**config.mk**
```make
export PLATFORM = ihp-sg13g2
export DESIGN_NAME = regfile_wb_scheduler
export DESIGN_NICKNAME = d
export VERILOG_FILES = /design/src/rtl/regfile_wb_scheduler.sv
export SDC_FILE = /design/constraint.sdc
export NUM_CORES = 1
export LEC_CHECK = 0
export ABC_AREA = 1
export ABC_CLOCK_PERIOD_IN_PS = 1750
export BUFFER_PORTS_ARGS = -buffer_cell sg13g2_buf_1
export CAP_MARGIN = 20
export CORE_MARGIN = 20
export CORE_UTILIZATION = 55
export CTS_BUF_LIST = sg13g2_buf_8
export DETAILED_ROUTE_END_ITERATION = 6
export PLACE_DENSITY = 0.8
export SKIP_CTS_REPAIR_TIMING = 1
export SYNTH_ARGS = -nofsm -noshare
export SYNTH_HDL_FRONTEND = slang
export SYNTH_SLANG_ARGS = --single-unit
```
**constraint.sdc**
```tcl
create_clock -name CLK -period 1.75 [get_ports CLK]
set_input_delay 0.4375 -clock CLK [delete_from_list [all_inputs] [get_ports CLK]]
set_output_delay 0.4375 -clock CLK [all_outputs]
set_load 0.05 [all_outputs]
```
**src/rtl/regfile_wb_scheduler.sv**
```systemverilog
// Register-file writeback scheduler: round-robin arbitration of the ALU and
// load writeback sources onto the single write port (WE3/A3/WD3), plus a
// busy scoreboard of destination registers that drives the issue-stage stall.
//
// Handshake: a transfer happens at a rising edge where a source's valid and
// its ready are both 1. A source holds valid/rd/data stable until ready.
// ready is combinational from valid and the round-robin pointer, is never
// asserted without the matching valid, and is forced low while RST is high.
module regfile_wb_scheduler #(
  parameter int XLEN = 32,
  parameter int AW   = 5
) (
  input  logic               CLK,
  input  logic               RST,
  input  logic               iss_valid,
  input  logic [AW-1:0]      iss_rd,
  input  logic [AW-1:0]      chk_rs1,
  input  logic [AW-1:0]      chk_rs2,
  output logic               stall,
  input  logic               alu_valid,
  input  logic [AW-1:0]      alu_rd,
  input  logic [XLEN-1:0]    alu_data,
  output logic               alu_ready,
  input  logic               mem_valid,
  input  logic [AW-1:0]      mem_rd,
  input  logic [XLEN-1:0]    mem_data,
  output logic               mem_ready,
  output logic               WE3,
  output logic [AW-1:0]      A3,
  output logic [XLEN-1:0]    WD3,
  output logic [(1<<AW)-1:0] busy_vec
);

  localparam int NREG = 1 << AW;

  // Round-robin pointer: names the source that wins when both request.
  typedef enum logic {
    RR_ALU = 1'b0,
    RR_MEM = 1'b1
  } rr_state_t;

  rr_state_t         rr_q, rr_d;
  logic              we3_q, we3_d;
  logic [AW-1:0]     a3_q, a3_d;
  logic [XLEN-1:0]   wd3_q, wd3_d;
  logic [NREG-1:0]   busy_q, busy_d;

  logic              alu_grant;
  logic              mem_grant;
  logic              iss_accept;

  // Arbitration: single requester wins outright, contention goes to the pointer.
  always_comb begin
    alu_grant = 1'b0;
    mem_grant = 1'b0;
    rr_d      = rr_q;
    if (!RST) begin
      if (alu_valid && (!mem_valid || rr_q == RR_ALU)) begin
        alu_grant = 1'b1;
      end else if (mem_valid) begin
        mem_grant = 1'b1;
      end
    end
    // After any grant the pointer moves to the other source; otherwise it holds.
    if (alu_grant) begin
      rr_d = RR_MEM;
    end else if (mem_grant) begin
      rr_d = RR_ALU;
    end
  end

  // Write-port next state: an accepted rd=0 transfer writes nothing and the
  // address/data registers keep their previous contents.
  always_comb begin
    we3_d = 1'b0;
    a3_d  = a3_q;
    wd3_d = wd3_q;
    if (alu_grant && alu_rd != '0) begin
      we3_d = 1'b1;
      a3_d  = alu_rd;
      wd3_d = alu_data;
    end else if (mem_grant && mem_rd != '0) begin
      we3_d = 1'b1;
      a3_d  = mem_rd;
      wd3_d = mem_data;
    end
  end

  // Hazard stall: any busy source, or a busy destination when issuing (WAW).
  // busy_q[0] is held at 0, so register 0 never contributes.
  always_comb begin
    stall      = busy_q[chk_rs1] | busy_q[chk_rs2] | (iss_valid & busy_q[iss_rd]);
    iss_accept = iss_valid & ~stall & (iss_rd != '0);
  end

  // Scoreboard: the commit clears first so a same-edge issue to that rd wins.
  always_comb begin
    busy_d = busy_q;
    if (we3_q) begin
      busy_d[a3_q] = 1'b0;
    end
    if (iss_accept) begin
      busy_d[iss_rd] = 1'b1;
    end
    busy_d[0] = 1'b0;
  end

  // State registers with synchronous reset; reset also cancels a pending write.
  always_ff @(posedge CLK) begin
    if (RST) begin
      rr_q   <= RR_ALU;
      we3_q  <= 1'b0;
      a3_q   <= '0;
      wd3_q  <= '0;
      busy_q <= '0;
    end else begin
      rr_q   <= rr_d;
      we3_q  <= we3_d;
      a3_q   <= a3_d;
      wd3_q  <= wd3_d;
      busy_q <= busy_d;
    end
  end

  // Output mapping.
  always_comb begin
    alu_ready = alu_grant;
    mem_ready = mem_grant;
    WE3       = we3_q;
    A3        = a3_q;
    WD3       = wd3_q;
    busy_vec  = busy_q;
  end

endmodule

```
Word-level counts from Yosys, hierarchy flattened
Index checks and enable logic that the tools add are counted.
{ "word_totals": {"reg_bits": 71, "latch_bits": 0, "ram_bits": 0, "rom_bits": 0, "in_bits": 94, "out_inout_bits": 73, "elab_cells": 59, "n_memories": 0} }
{ "classes": {"addsub": 0, "multipliers": 0, "div": 0, "magnitude_cmp": 6, "eq_ne": 0, "n_shift": 0, "mux": 25, "bitwise": 10, "reduce_logical": 12} }
{ "ops": {"columns": ["operator", "n"], "rows": [
  ["32-bit 2-to-1 mux", 4],
  ["32-bit AND", 1],
  ["32-bit inverter", 1],
  ["32-bit OR", 1],
  ["5-bit by 6-bit less-than comparator with 1-bit output, second input constant", 4],
  ["1-bit binary-select mux with 5-bit select", 3],
  ["5-bit nonzero test", 3],
  ["1-bit 2-to-1 mux", 14],
  ["1-bit demux with 5-bit select", 2],
  ["5-bit by 1-bit greater-or-equal comparator with 1-bit output, second input constant", 2],
  ["5-bit 2-to-1 mux", 2],
  ["1-bit logical AND", 5],
  ["2-bit nonzero test", 2],
  ["1-bit AND", 3],
  ["1-bit inverter", 2],
  ["1-bit OR", 2],
  ["1-bit logical NOT", 1],
  ["1-bit logical OR", 1]
]} }

Logic depth before layout (Yosys ltp)
{ "logic_depth": {"depth_word": 9, "ltp_mapped": 15} }

Least setup slack after synthesis
Ideal clock, no wire load.
{ "synth_path": {"path_kind": "input to register", "startpoint": "input port RST", "endpoint": "register a3_q[0] (netlist: A3[0])", "setup_time_ps": 126, "arrival_time_ps": 1588, "required_ps": 1624, "path_slack_ps": 36, "path_stages": 9, "path_buffers": 3, "path_cell_list": "buf_8 -> a21o_1 -> nor2_1 -> nand2_2 -> buf_2 -> buf_2 -> o21ai_1 -> o21ai_1 -> a21oi_1"} }
{ "synth_between": {"elab_chain_cells": 3} }
{ "synth_rtl": {"columns": ["item", "line_no", "text"], "rows": [
  ["start, declared", "14", "input logic RST,"],
  ["1-bit 2-to-1 mux (*)", "57", "if (!RST) begin"],
  ["via alu_ready", "23", "output logic alu_ready,"],
  ["1-bit logical AND (*)", "78", "if (alu_grant && alu_rd != '0) begin"],
  ["5-bit 2-to-1 mux or 2-bit nonzero test (tied branches)", null, null],
  ["end signal, assigned", "113", "a3_q <= '0;"],
  ["end signal, assigned", "119", "a3_q <= a3_d;"],
  ["end, declared", "44", "logic [AW-1:0] a3_q, a3_d;"]
]} }
Mark *: on every way through the listed nets, which the timed path passes. The rest lies on a longest branch.
A chain may end at the register's enable or synchronous reset.

Worst setup path in the final report
{ "layout_path": {"startpoint": "input port iss_rd[0]", "endpoint": "output port stall"} }
{ "layout_between": {"elab_chain_cells": 4} }
{ "layout_rtl": {"columns": ["item", "line_no", "text"], "rows": [
  ["start, declared", "16", "input logic [AW-1:0] iss_rd,"],
  ["1-bit binary-select mux with 5-bit select", "92", "stall = busy_q[chk_rs1] | busy_q[chk_rs2] | (iss_valid & busy_q[iss_rd]);"],
  ["1-bit 2-to-1 mux (not written as such)", "92", null],
  ["1-bit AND", "92", null],
  ["1-bit OR", "92", null],
  ["end, declared", "19", "output logic stall,"]
]} }
Every way passes these cells. The select of a mux whose other input is x is not followed.

==> results.sh <==
export IMPL_finalMaxSlewViolations=0
export IMPL_max_cap_viol_count=0
export IMPL_grt_overflow_total=0
export IMPL_clk_pin_slew_ns=0.03
export IMPL_seq_area_frac_synth=0.382
export IMPL_cts_root_buffer="buf_8"
export IMPL_via_per_inst=5.83
export IMPL_skew_ns=0.00669
export IMPL_die_h_microns=168
export IMPL_crit_required_ns=1.31
export IMPL_taps=0
export IMPL_yosys_area_top_type_share=0.382
export IMPL_htreeDepth=4
export IMPL_area_growth_pct=27.1
export IMPL_p_switching_uw=924
export IMPL_finalSetupTns_ns=-0.0640
export IMPL_grt_pass1_wl_microns=35500
export IMPL_violations="max-fanout violations, negative setup slack"
export IMPL_antenna_found_initial=0
export IMPL_io_pins=167
export IMPL_drv_fanout=1
export IMPL_gp_congestion=0.607
export IMPL_netlist_area_sq_um=8970
export IMPL_worst_ir_drop_vdd_v=0.00512
export IMPL_insertion_delay_ns=0.23
export IMPL_io_buffers=165
export IMPL_cp_max_fo=8
export IMPL_die_w_microns=168
export IMPL_seq_power_share=0.555
export IMPL_status="complete, but fails checks"
export IMPL_ys_ff_latch=70
export IMPL_place_ws_ns=-0.142
export IMPL_avgRoutedWirePerCell_microns=24.7
export IMPL_drt_iter0_drc=433
export IMPL_timing_fmax_ghz=0.551
export IMPL_synth_most_common_cell="nand3_1"
export IMPL_relSlewSlack=0.815
export IMPL_fin_crit_ns=1.81
export IMPL_initial_core_util=0.566
export IMPL_fin_nets=1047
export IMPL_row_count=33
export IMPL_start_kind="primary input"
export IMPL_wl_microns=23700
export IMPL_hold_violations=0
export IMPL_dp_hpwl_microns=19300
export IMPL_ant_nets=0
export IMPL_yosysTopAreaCell="dfrbpq_1"
export IMPL_worst_pin_slew_ns=0.464
export IMPL_fill_cells=809
export IMPL_setup_slack_ns=-0.0640
export IMPL_cts_num_sinks=70
export IMPL_synth_warnings=1
export IMPL_clkPwrFrac=0.287
export IMPL_grt_max_degree=17
export IMPL_worstHoldPathType="reg2reg"
export IMPL_intPower_mw=3.20
export IMPL_comb_power_share=0.158
export IMPL_cts_inserted_buffers=17
export IMPL_crit_type="in2out"
export IMPL_core_sq_um=15900
export IMPL_dr_total_vias=5603
export IMPL_num_antenna_cells=0
export IMPL_whs_ns=0.299
export IMPL_avgSynthCellArea_sq_um=13.5
export IMPL_cp_arrival_ns=1.38
export IMPL_drc=0
export IMPL_grt_pass1_vias=5297
export IMPL_cts_tree="done"
export IMPL_synth_commonest_cells="nand3_1, nand2_1, dfrbpq_1"
export IMPL_grt_total_usage=0.111
export IMPL_syn_inst=666
export IMPL_layout_drive_gt1_share=0.147
export IMPL_clk_path_buf_depth=2
export IMPL_synthFlopType="dfrbpq_1"
export IMPL_first_pass_iters=5
export IMPL_post_route_util=0.719
export IMPL_dieArea_sq_um=28100
export IMPL_period_share=1.04
export IMPL_rsz0062_at_grt="true"
export IMPL_critPathCaptureType="primary output"
export IMPL_ys_top_cells_by_area="dfrbpq_1, nand3_1, nand2_1, nand2b_1, a21oi_1"
export IMPL_pwr_density_cell_nw_per_um2=362
export IMPL_synth_cell_types=27
export IMPL_p_leak_nw=342
export IMPL_setup_viol=1
export IMPL_p_sw_frac=0.224
[cell families after synthesis]
group,after synthesis,share of synthesized area
other cells,2,0.00162
simple gates,359,0.346
compound gates,138,0.159
flops,70,0.382
buf+inv,97,0.111
[registers in the layout, summed over array words and instances (netlist names)]
register and count:
A3 5, WD3 32, WE3 1, busy_vec 31, rr_q 1
[stage by stage]
stage                     total power, mW  std cells  instance area (sq um)
after floorplan                      2.75        735                   9470
after global placement               2.91        932                  10700
after detailed placement             2.93        932                  10700
after CTS                            4.11        959                  11200
after global routing                 4.26        961                  11400
final                                4.12        961                  11400
[critical path, stage by stage]
cell and delay [ns]:
buf_16 0.06, inv_8 0.02, nand2_2 0.12, nor2_2 0.08
a21oi_2 0.07, nand2_2 0.05, nand2_2 0.03, nand2_2 0.06
nor2_2 0.07, nand2_2 0.05, nand2_2 0.04, nand2_2 0.05
or2_2 0.14, buf_8 0.09
[path summary, 6_finish.rpt]
check               start           end  slack [ns]  depth (start not counted)
min               WD3[31]       WD3[31]        0.30                          2
min reg2reg       WD3[31]       WD3[31]        0.30                          2
max             iss_rd[0]         stall       -0.06                         14
max reg2reg  busy_vec[29]  busy_vec[18]        0.24                         16
[power by group through the flow]
| stage | clock, mW | combinational (mW) | sequential, mW |
|---|---|---|---|
| finish | 1.19 | 0.652 | 2.29 |
| detailed placement | 0 | 0.620 | 2.31 |
| global placement | 0 | 0.604 | 2.30 |
| CTS | 1.20 | 0.623 | 2.29 |
| global route | 1.26 | 0.704 | 2.29 |
| floorplan | 0 | 0.341 | 2.41 |
[metal layers]
layer / GRT usage / share of wire / routed length, microns / vias up
Metal1: - / - / - / 2781
Metal2: 0.297 / 0.50 / 11800 / 2520
Metal3: 0.163 / 0.43 / 10100 / 289
Metal4: 0.00210 / 0.074 / 1760 / 13
Metal5: 0 / 0.0039 / 93 / -
[cells in the final DEF, fill, tap and decap left out]
cell type    n
inv_1       52
nand2_1     88
o21ai_1     50
inv_4        3
nor2_1      27
a21oi_1     53
buf_2        9
and2_1       1
nand3_1    121
a22oi_1      1
buf_16       1
inv_8        1
nand2b_1    63
buf_8       30
or2_2        1
dfrbpq_1    70
nor2_2      23
inv_2       10
buf_1      215
tiehi       70
tielo        1
a21oi_2     33
nor3_1       1
nor2b_2      1
buf_4        2
nor4_1       1
nor3_2       9
a21o_1       1
nor2b_1      5
nand2_2     18
[layout make-up]
class | count | area (sq um) | share of cell area
multi-input cells | 497 | 4630 | 0.406
clock buffers | 17 | 401 | 0.0352
flip-flops and latches | 70 | 3430 | 0.301
clock inverters | 10 | 54.4 | 0.00477
inverters | 56 | 352 | 0.0309
tie cells | 71 | 515 | 0.0452
repair buffers | 240 | 2020 | 0.177
Power figures use the tool's default switching activity.
